### src/rtl/pkg_spi_ctrl.sv
// Shared definitions for the SPI transfer controller: FSM states,
// control-word field layout and SPI byte width.
package pkg_spi_ctrl;

  typedef enum logic [2:0] {
    ST_IDLE,
    ST_LOAD,
    ST_START,
    ST_WAIT,
    ST_STORE,
    ST_NEXT,
    ST_DONE
  } state_e;

  localparam int CTRL_SEND_BIT = 0;
  localparam int CTRL_CS_BIT   = 1;
  localparam int CTRL_ALL1_BIT = 2;
  localparam int CTRL_ALL0_BIT = 3;
  localparam int CTRL_NTX_LSB  = 4;
  localparam int CTRL_NTX_W    = 9;
  localparam int CTRL_NRX_LSB  = 16;
  localparam int CTRL_NRX_W    = 10;
  localparam int CTRL_ERR_BIT  = 31;

  localparam int SPI_BYTE_W    = 8;

endpackage

### src/rtl/module_control_spi.sv
// Walks the data entries of a small register file, sends one byte per entry
// over an SPI master and writes each received byte back in place.
module module_control_spi
  import pkg_spi_ctrl::*;
#(
  parameter int DATA_WIDTH = 32,
  parameter int N          = 2
) (
  input  logic                  clk_i,
  input  logic                  rst_i,
  input  logic [DATA_WIDTH-1:0] ctrl_i,
  output logic                  ctrl_wr_o,
  output logic [DATA_WIDTH-1:0] ctrl_o,
  output logic [N-1:0]          data_addr_o,
  input  logic [DATA_WIDTH-1:0] data_i,
  output logic                  data_wr_o,
  output logic [DATA_WIDTH-1:0] data_o,
  output logic                  hold_ctrl_o,
  output logic                  spi_start_o,
  output logic [SPI_BYTE_W-1:0] spi_tx_o,
  input  logic [SPI_BYTE_W-1:0] spi_rx_i,
  input  logic                  spi_done_i,
  output logic                  cs_o,
  output logic                  busy_o
);

  localparam int MAX_TX = (1 << N) - 1;
  localparam int TXW    = CTRL_NTX_W + 1;

  state_e                state_q, state_d;
  logic [N-1:0]          k_q, k_d;
  logic                  cs_q, cs_d;
  logic [N-1:0]          kPlus1;
  logic [TXW-1:0]        txTotal;
  logic                  txClamped;
  logic [N-1:0]          txCount;
  logic [DATA_WIDTH-1:0] ctrlErr;
  logic                  unusedDataBits;

  assign unusedDataBits = ^data_i[DATA_WIDTH-1:SPI_BYTE_W];

  // Entry 0 is the control word, so at most 2^N-1 data entries can be walked.
  always_comb begin
    txTotal   = {1'b0, ctrl_i[CTRL_NTX_LSB +: CTRL_NTX_W]} + TXW'(1);
    txClamped = txTotal > TXW'(MAX_TX);
    txCount   = txClamped ? N'(MAX_TX) : txTotal[N-1:0];
    kPlus1    = k_q + N'(1);
    ctrlErr   = ctrl_i;
    ctrlErr[CTRL_ERR_BIT] = ctrl_i[CTRL_ERR_BIT] | txClamped;
  end

  always_ff @(posedge clk_i or negedge rst_i) begin
    if (!rst_i) begin
      state_q <= ST_IDLE;
      k_q     <= '0;
      cs_q    <= 1'b1;
    end else begin
      state_q <= state_d;
      k_q     <= k_d;
      cs_q    <= cs_d;
    end
  end

  always_comb begin
    state_d     = state_q;
    k_d         = k_q;
    ctrl_wr_o   = 1'b0;
    ctrl_o      = '0;
    data_wr_o   = 1'b0;
    data_o      = '0;
    spi_start_o = 1'b0;
    spi_tx_o    = '0;
    busy_o      = (state_q != ST_IDLE);
    hold_ctrl_o = (state_q != ST_IDLE);
    data_addr_o = (state_q != ST_IDLE) ? kPlus1 : '0;

    unique case (state_q)
      ST_IDLE: begin
        if (ctrl_i[CTRL_SEND_BIT]) begin
          state_d = ST_LOAD;
          k_d     = '0;
        end
      end
      ST_LOAD: state_d = ST_START;
      ST_START: begin
        spi_start_o = 1'b1;
        if (ctrl_i[CTRL_ALL1_BIT])      spi_tx_o = '1;
        else if (ctrl_i[CTRL_ALL0_BIT]) spi_tx_o = '0;
        else                            spi_tx_o = data_i[SPI_BYTE_W-1:0];
        state_d = ST_WAIT;
      end
      ST_WAIT: begin
        if (spi_done_i) state_d = ST_STORE;
      end
      ST_STORE: begin
        data_wr_o = 1'b1;
        data_o    = DATA_WIDTH'(spi_rx_i);
        ctrl_wr_o = 1'b1;
        ctrl_o    = ctrlErr;
        ctrl_o[CTRL_NRX_LSB +: CTRL_NRX_W] = CTRL_NRX_W'(kPlus1);
        state_d   = ST_NEXT;
      end
      ST_NEXT: begin
        if (kPlus1 == txCount) begin
          state_d = ST_DONE;
        end else begin
          k_d     = kPlus1;
          state_d = ST_LOAD;
        end
      end
      ST_DONE: begin
        ctrl_wr_o = 1'b1;
        ctrl_o    = ctrlErr;
        ctrl_o[CTRL_SEND_BIT] = 1'b0;
        state_d   = ST_IDLE;
      end
      default: state_d = ST_IDLE;
    endcase

    // Chip select follows cs_ctrl until the first START, then stays low to DONE.
    if (state_d == ST_IDLE || (state_d == ST_LOAD && state_q == ST_IDLE))
      cs_d = ~ctrl_i[CTRL_CS_BIT];
    else
      cs_d = 1'b0;
  end

  assign cs_o = cs_q;

endmodule

### config.mk
export PLATFORM = ihp-sg13g2
export DESIGN_NAME = module_control_spi
export DESIGN_NICKNAME = d
export VERILOG_FILES = /design/src/rtl/pkg_spi_ctrl.sv /design/src/rtl/module_control_spi.sv
export SDC_FILE = /design/constraint.sdc
export NUM_CORES = 1
export LEC_CHECK = 0
export ABC_AREA = 1
export BUFFER_PORTS_ARGS = -buffer_cell sg13g2_buf_2
export CAP_MARGIN = 20
export CORE_MARGIN = 20
export CORE_UTILIZATION = 32
export CTS_CLUSTER_SIZE = 4
export DETAILED_ROUTE_END_ITERATION = 7
export HOLD_SLACK_MARGIN = 0.06
export PLACE_DENSITY = 0.9
export SLEW_MARGIN = 20
export SYNTH_ARGS = -nofsm -noshare
export SYNTH_HDL_FRONTEND = slang
export SYNTH_SLANG_ARGS = --single-unit
### constraint.sdc
create_clock -name clk_i -period 1.4 [get_ports clk_i]
set_input_delay 0.35 -clock clk_i [delete_from_list [all_inputs] [get_ports clk_i]]
set_output_delay 0.35 -clock clk_i [all_outputs]
set_load 0.05 [all_outputs]
==> results of run 1 <==
==> placed cells by master, fill, tap and decap left out, types with 4 or more instances in the layout <==
| master | Yosys | layout |
|---|---|---|
| a21oi_1 | 11 | 11 |
| nor2_1 | 17 | 16 |
| tielo | 1 | 24 |
| nand2_1 | 18 | 18 |
| buf_4 | 0 | 19 |
| o21ai_1 | 4 | 4 |
| inv_1 | 18 | 15 |
| buf_8 | 0 | 11 |
| nand2_2 | 4 | 4 |
| buf_2 | 0 | 83 |
| buf_1 | 28 | 10 |
| nor2b_2 | 2 | 22 |
| nand3_1 | 8 | 8 |
| nor2b_1 | 36 | 16 |
| nor2_2 | 4 | 5 |
==> state kept, by name, indices dropped and copies added, names as in the netlist <==
signal	count
cs_o	1
k_q	2
state_q	3
==> stage by stage <==
step                area, um2  power (mW)  std cells  TNS [ps]
global placement         2605       1.885        273         0
finish                   2983       2.187        281         0
floorplan                1791       1.485        186     -2595
global route             2983       2.323        281    -297.4
CTS                      2778       2.083        280    -1.405
detailed placement       2605       1.909        273         0
==> worst min-delay path by stage <==
stage,endpoint,slack [ps],cells past startpoint
after floorplan,k_q[1]$_DFFE_PN0P_,280,2
after global placement,k_q[1]$_DFFE_PN0P_,300,2
after detailed placement,k_q[1]$_DFFE_PN0P_,300,2
after CTS,k_q[1]$_DFFE_PN0P_,310,2
after global routing,k_q[1]$_DFFE_PN0P_,330,2
final,k_q[1]$_DFFE_PN0P_,320,2
==> area by class of cell <==
type	instances	area (um2)	share of cell area
clock buffers	4	50.80	0.01703
inverters	18	107.1	0.03589
multi-input cells	110	1041	0.3491
flip-flops and latches	6	299.4	0.1004
tie cells	24	174.2	0.05839
repair buffers	119	1310	0.4392
==> metal layers <==
metal   wire length [um]  vias to the layer above
Metal3              3062                       16
Metal2              3524                      518
Metal1                 -                      690
Metal5                 0                        -
Metal4                64                        0
==> what timing repair did <==
action | in CTS | in global routing
setup endpoints to repair | 16 | 35
setup buffers | 3 | 1
pin swaps | 1 | 4
resized for setup | 18 | 37
==> critical path, delay by kind of cell (launching register included) <==
kind / cells / cell delay [ps]
flip-flops: 1 / 200
buffers and inverters: 5 / 460
AND/OR/NAND/NOR: 2 / 190
==> power by group through the flow <==
stage / Sequential, mW / Combinational, mW / Clock [mW]
after global routing: 0.406 / 1.77 / 0.145
after CTS: 0.390 / 1.56 / 0.129
after global placement: 0.392 / 1.49 / 0
after floorplan: 0.379 / 1.11 / 0
final: 0.396 / 1.66 / 0.127
after detailed placement: 0.392 / 1.52 / 0
==> logic make-up after synthesis <==
group | synth area share
AND/OR/NAND/NOR | 0.5197
buffers and inverters | 0.1921
XOR/XNOR | 0.009259
flip-flops | 0.1875
other | 0.004630
AO/OA/AOI/OAI | 0.08681
==> out/results.txt, run 1 <==
status = complete, no violations
initial antenna violation count = 0
startpoint types = flop
FP Rows = 17
Int Power = 0.9593 mW
CP endpoint = ctrl_o[29]
Antenna Nets Post-Route = 0
GR Metal3 Demand/Resource = 0.1179
sequential-to-total area share from yosys stat = 0.1875
power share of the clock group = 0.058
Final Setup Violations = 0
largest net degree at the start of global routing = 9
GRT Total Usage = 0.07016
GRT Metal2 Usage = 0.1690
final hold violation count = 0
share of layout cells above drive strength 1 = 0.5338
die area = 12100 um2
fillers = 255
Root Driver = buf_4
register share of total power = 0.181
GPL Wtd Cong = 0.6098
Hold-fix buffers, CTS = 0
Area Overhead vs Synth = 90.28%
global-route wire length before repair = 9115 um
CORE AREA = 4473 um2
WL/cell = 23.67 um
RSZ-0062 raised after global routing = true
crit path time final = 1364 ps
max-fanout violation count = 0
most frequent cell after synthesis = nor2b_1
synthesized cell area = 1568 um2
clk slew on worst S/H paths = 30 ps
number of global-route vias before repair = 1234
slowest stage cell, crit path = dfrbpq_2
DRT Wirelength = 6650 um
Max Freq = 0.7331 GHz
Max H-tree Level = 1
Layout Nets = 357
clock sink count = 6
area share of the largest cell type after synthesis = 0.2083
slew margin rel. = 0.8985
commonest cells in the netlist = nor2b_1 (36), buf_1 (28), inv_1 (18), nand2_1 (18), nor2_1 (17)
GR Overflow Total = 0
Well Taps = 0
Via Count = 1224
fin crit share = 0.9744
starting density of the core = 0.3505
Synth Warn # = 1
Vias/cell = 4.356
DRC = 0
Critical R2R Launch = k_q[0]$_DFFE_PN0P_
post-DP HPWL = 5638 um
most used cell, CP = buf_4
P per Cell Area = 733.2 nW/um2
Net Sw Frac = 0.5614
CP Capture Type = primary output
Die Wd = 110.0 um
Metal4 usage = 0
Mapped Cells = 163
initial drt markers = 65
Worst EP required = 1050 ps
clock skew = 0.9500 ps
fin util = 0.6669
TritonCTS clock tree = done
Comb pwr share = 0.761
Max-Cap Viols = 0
Avg Cell Area, Syn = 9.617 um2
port bufs = 106
cell taking the most area after synthesis = nor2b_1
Net Sw Power = 1.228 mW
clock tree buffer depth = 2
FF-to-FF setup slack = 320 ps
chip height = 110.0 um
Worst VDD drop = 4.296 mV
top cells by area, synth = nor2b_1 (21%), dfrbpq_1 (19%), buf_1 (13%)
actual slew at the worst max-slew pin = 254.6 ps
R2R cell count = 10
Hold Crit Class = reg2reg
CP Data Arrival Time = 1010 ps
Num CTS Buffers = 3
HP Start = k_q[1]$_DFFE_PN0P_
Clk Latency, worst-skew pair = 160 ps
final hold slack = 315.1 ps
DR pass1 iterations = 4
Yosys cell types = 17
Worst Setup Slack, final = 35.87 ps
CP Class = reg2out
Synth Register Bits = 6
crit-path max cell delay = 200 ps
reg2reg end = cs_o$_DFF_PN1_
GRT busiest layer = Metal2
Inserted Diodes = 0
Setup WS pre-CTS = 29.59 ps
critical-path cell list = inv_2 -> nor2_2 -> inv_4 -> buf_4 -> buf_2 -> nor2b_1 -> buf_4
CP Max Fanout = 8
fin. max-slew vios = 0
# IOs = 155
crit path from = state_q[2]$_DFF_PN0_
Leakage = 119.1 nW
Synth Flop Type = dfrbpq_1
(Power assumes the default switching activity.)
==> run 2, diff against run 1 <==
- clock period: 1.4 -> 1.3 ns (I/O delays scaled with it)
==> out/results.txt, run 2 (synthesis gave the netlist of run 1 again) <==
share of layout cells above drive strength 1 = 0.5965 (+0.06268)
DRC = 0 (unchanged)
CP top delay family = buffers and inverters
post-DP HPWL = 5748 um (+2.0%)
chip height = 110.0 um (unchanged)
Storage cell area = 299.4 um2 (unchanged)
# IOs = 155 (unchanged)
WL/cell = 23.03 um (-2.7%)
CORE AREA = 4473 um2 (unchanged)
GR Overflow Total = 0 (unchanged)
Root Driver = buf_4
global-route wire length before repair = 9396 um (+3.1%)
area of the multi-input gates = 1103 um2 (+5.9%)
crit-path max cell delay = 210 ps (about the same)
fillers = 243 (-4.7%)
Final Setup Violations = 0 (unchanged)
critical-path cell list = inv_2 -> nor2_2 -> inv_2 -> buf_4 -> buf_1 -> nor2_2 -> buf_2
TritonCTS clock tree = done
CP Data Arrival Time = 930 ps (-80 ps)
DR pass1 iterations = 4 (unchanged)
fin area = 3101 um2 (+4.0%)
Max Freq = 0.7980 GHz
actual slew at the worst max-slew pin = 223.7 ps (-30.93 ps)
Leakage = 113.7 nW (-4.5%)
most common cell after layout, fill and taps aside = buf_2
crit path time final = 1253 ps
Max-Cap Viols = 0 (unchanged)
fin crit share = 0.9639
GRT Total Usage = 0.07177 (+0.001612)
Antenna Nets Post-Route = 0 (unchanged)
fin util = 0.6933 (+0.02637)
slowest stage cell, crit path = dfrbpq_2
port bufs = 106 (unchanged)
Clk Latency, worst-skew pair = 160 ps (about the same)
starting density of the core = 0.3505 (unchanged)
Num CTS Buffers = 3 (unchanged)
Layout Nets = 361 (+1.1%)
clk slew on worst S/H paths = 30 ps (about the same)
Max H-tree Level = 1 (unchanged)
GPL Wtd Cong = 0.6252 (+2.5%)
Hold Crit Class = reg2reg
final hold violation count = 0 (unchanged)
startpoint types = flop
Finished Layout Cells = 285 (+1.4%)
Die Wd = 110.0 um (unchanged)
Setup WS pre-CTS = -20.12 ps (-49.71 ps)
status = complete, no violations
Tot Pwr = 2.439 mW (+12%)
Setup TNS Final = 0 ps (unchanged)
Area Overhead vs Synth = 97.80%
Hold-fix buffers, CTS = 0 (unchanged)
Worst VDD drop = 7.219 mV (+68%)
DRT Wirelength = 6564 um (-1.3%)
Worst Setup Slack, final = 46.90 ps (+11.03 ps)
P per Cell Area = 786.5 nW/um2 (+7.3%)
Worst EP required = 980 ps (-70 ps)
die area = 12100 um2 (unchanged)
FP Rows = 17 (unchanged)
most frequent cells in the layout = buf_2 (83), nor2b_2 (36), tielo (24), buf_4 (21), nand2_1 (18)
initial drt markers = 76 (+17%)
fin. max-slew vios = 0 (unchanged)
placed cell count = 277 (+1.5%)
initial antenna violation count = 0 (unchanged)
clock skew = 0.1622 ps (-0.7878 ps)
CP bufs+invs = 5 (unchanged)
max-fanout violation count = 0 (unchanged)
CP Capture Type = primary output
clock sink count = 6 (unchanged)
max reg flops = 3 (unchanged)
largest net degree at the start of global routing = 9 (unchanged)
Via Count = 1228 (+0.33%)
slew margin rel. = 0.9108 (+0.01233)
largest reg by FF count = state_q
dpl cell area = 2709 um2 (+4.0%)
CP Class = reg2out
number of global-route vias before repair = 1257 (+1.9%)
Inserted Diodes = 0 (unchanged)
CP Max Fanout = 7 (-1)
clock tree buffer depth = 2 (unchanged)
RSZ-0062 raised after global routing = true
final hold slack = 313.1 ps (-2.018 ps)
Vias/cell = 4.309 (-1.1%)
Well Taps = 0 (unchanged)
-- run 2: worst paths after layout --
path,startpoint,to,slack [ps],cells past startpoint
max in group asynchronous,rst_i,k_q[1]$_DFFE_PN0P_,900,1
min reg2reg,k_q[1]$_DFFE_PN0P_,k_q[1]$_DFFE_PN0P_,310,2
min in group asynchronous,rst_i,k_q[0]$_DFFE_PN0P_,380,1
max reg2reg,k_q[0]$_DFFE_PN0P_,cs_o$_DFF_PN1_,190,12
max,state_q[2]$_DFF_PN0_,ctrl_o[1],50,7
min,k_q[1]$_DFFE_PN0P_,k_q[1]$_DFFE_PN0P_,310,2
-- run 2: what timing repair did --
action                                  CTS  global route
endpoints found under the setup margin   35            34
pin swaps                                 2             1
resized for setup                        35            22
setup buffers                             2             2
-- run 2: per-layer routing --
layer,vias to the layer above,track usage,routed length (um)
Metal1,698,-,-
Metal2,519,0.1714,3353
Metal3,11,0.1217,3151
Metal4,0,0,60
Metal5,-,0,0
-- run 2: cell type report --
| cell class | instances | share of cell area |
|---|---|---|
| repair buffers | 123 | 0.4418 |
| flip-flops and latches | 6 | 0.09655 |
| multi-input cells | 110 | 0.3558 |
| clock buffers | 4 | 0.01638 |
| inverters | 18 | 0.03335 |
| tie cells | 24 | 0.05617 |
-- run 2: worst register-to-register path, stage by stage, from the launching register on --
cell	delay, ps
dfrbpq_2	210
xnor2_1	140
buf_1	90
inv_1	30
nand2_1	50
nand2_1	50
nand3_1	110
nand2_2	60
nand2_2	60
nor2b_2	60
nand2_1	50
nand2_1	50
nand2_2	40
-- run 2: power by group --
group	total [mW]	switching [mW]	internal [mW]
clock network	0.139	0.0461	0.0927
registers	0.427	0.0574	0.370
logic	1.87	1.24	0.629
==> run 3, diff against run 2 <==
- CORE_MARGIN: 20 -> 22
==> out/results.txt, run 3 (synthesis gave the netlist of run 1 again) <==
WL/cell = 25.46 um (+11%)
P per Cell Area = 799.9 nW/um2 (+1.7%)
most frequent cells in the layout = buf_2 (70), nor2b_2 (36), buf_4 (29), tielo (24), nand2_1 (18)
dpl cell area = 2723 um2 (+0.54%)
final hold violation count = 0 (unchanged)
Leakage = 123.4 nW (+8.6%)
Metal4 Wirelength = 162 um (+170%)
CP Class = reg2out
clock sink count = 6 (unchanged)
fin. max-slew vios = 0 (unchanged)
GRT Total Usage = 0.07191 (+0.0001343)
fin util = 0.6912 (-0.002118)
number of global-route vias before repair = 1243 (-1.1%)
Hold Crit Class = reg2reg
starting density of the core = 0.3310 (-0.01947)
Clk Latency, worst-skew pair = 160 ps (about the same)
port bufs = 106 (unchanged)
GPL Wtd Cong = 0.6158 (-1.5%)
fillers = 254 (+4.5%)
share of layout cells above drive strength 1 = 0.6034 (+0.006957)
Num CTS Buffers = 3 (unchanged)
most common cell after layout, fill and taps aside = buf_2
slew margin rel. = 0.8876 (-0.02314)
fin crit share = 0.9928 (+0.02885)
Inserted Diodes = 0 (unchanged)
Max H-tree Level = 1 (unchanged)
clock tree buffer depth = 2 (unchanged)
Root Driver = buf_4
Max Freq = 0.7748 GHz (-2.9%)
Well Taps = 0 (unchanged)
startpoint types = flop
DR pass1 iterations = 4 (unchanged)
Worst EP required = 980 ps (about the same)
max-fanout violation count = 0 (unchanged)
Die Wd = 114.0 um (+3.6%)
TritonCTS clock tree = done
post-DP HPWL = 6037 um (+5.0%)
crit path time final = 1291 ps (+37.51 ps)
largest reg by FF count = state_q
Metal2 wire length = 4145 um (+24%)
CP Capture Type = primary output
RSZ-0062 raised after global routing = true
initial antenna violation count = 0 (unchanged)
DRC = 0 (unchanged)
global-route wire length before repair = 9734 um (+3.6%)
Layout Nets = 366 (+1.4%)
actual slew at the worst max-slew pin = 281.7 ps (+58.02 ps)
CP Max Fanout = 4 (-3)
Final Setup Violations = 0 (unchanged)
initial drt markers = 111 (+46%)
uppermost layer routed = Metal4
clock skew = 1.880 ps (+1.718 ps)
# IOs = 155 (unchanged)
DRT Wirelength = 7382 um (+12%)
clk slew on worst S/H paths = 30 ps (about the same)
chip height = 114.0 um (+3.6%)
status = complete, no violations
die area = 12990 um2 (+7.4%)
DR WL Metal3 = 3073 um (-2.5%)
Worst VDD drop = 8.613 mV (+19%)
Max-Cap Viols = 0 (unchanged)
Antenna Nets Post-Route = 0 (unchanged)
FP Rows = 18 (+1)
largest net degree at the start of global routing = 9 (unchanged)
GR Overflow Total = 0 (unchanged)
max reg flops = 3 (unchanged)
fin area = 3273 um2 (+5.6%)
Via Count = 1277 (+4.0%)
Vias/cell = 4.403 (+2.2%)
Setup TNS Final = 0 ps (unchanged)
Area Overhead vs Synth = 108.8%
CORE AREA = 4736 um2 (+5.9%)
CP Data Arrival Time = 970 ps (+40 ps)
==> run 3: layout make-up <==
cell class / instances / area, um2 / area share
Inverter: 18 / 103.4 / 0.03160
Clock buffer: 4 / 50.80 / 0.01552
Tie cell: 24 / 174.2 / 0.05322
Timing Repair Buffer: 128 / 1522 / 0.4651
Sequential cell: 6 / 297.6 / 0.09091
Multi-Input combinational cell: 110 / 1125 / 0.3437
==> run 3: final timing paths <==
path,start,to,slack (ps),cells past startpoint
setup / recovery,state_q[2]$_DFF_PN0_,ctrl_o[16],9,7
hold / removal,k_q[1]$_DFFE_PN0P_,k_q[1]$_DFFE_PN0P_,330,2
setup reg to reg,k_q[0]$_DFFE_PN0P_,cs_o$_DFF_PN1_,120,11
hold reg to reg,k_q[1]$_DFFE_PN0P_,k_q[1]$_DFFE_PN0P_,330,2
max in group asynchronous,rst_i,state_q[1]$_DFF_PN0_,890,1
min in group asynchronous,rst_i,k_q[0]$_DFFE_PN0P_,390,1
==> run 3: worst max-delay path, stage by stage (launching register included) <==
cell and delay [ps]:
dfrbpq_2 210, inv_2 40, nor2_2 90, inv_2 50
nor2_2 80, inv_2 60, o21ai_1 110, buf_4 160
==> run 3: per-layer routing <==
metal,track usage,up-vias
Metal4,0,0
Metal2,0.1921,554
Metal3,0.1070,14
Metal5,0,-
Metal1,-,709
==> run 3: report_power, final <==
part           switching, mW  total [mW]  internal, mW
clock network         0.0409       0.133        0.0925
logic                   1.30        2.05         0.752
registers             0.0635       0.431         0.368
==> run 3: repair_timing <==
item / CTS / global route
pin swaps: 1 / 4
endpoints found under the setup margin: 44 / 48
gates resized for setup: 47 / 35
hold buffers: 0 / 0
setup buffers: 1 / 5
==> run 3: metrics by stage <==
| stage | cells | total power, mW | setup slack (ps) | hold slack (ps) |
|---|---|---|---|---|
| 4_1_cts | 285 | 2.379 | -19.85 | 321.0 |
| 3_3_place_gp | 280 | 2.079 | 10.04 | 291.8 |
| 2_1_floorplan | 186 | 1.636 | -373.6 | 280.5 |
| 3_5_place_dp | 280 | 2.107 | -4.973 | 312.2 |
| 5_1_grt | 290 | 2.737 | -72.98 | 343.0 |
| 6_report | 290 | 2.618 | 9.389 | 327.3 |
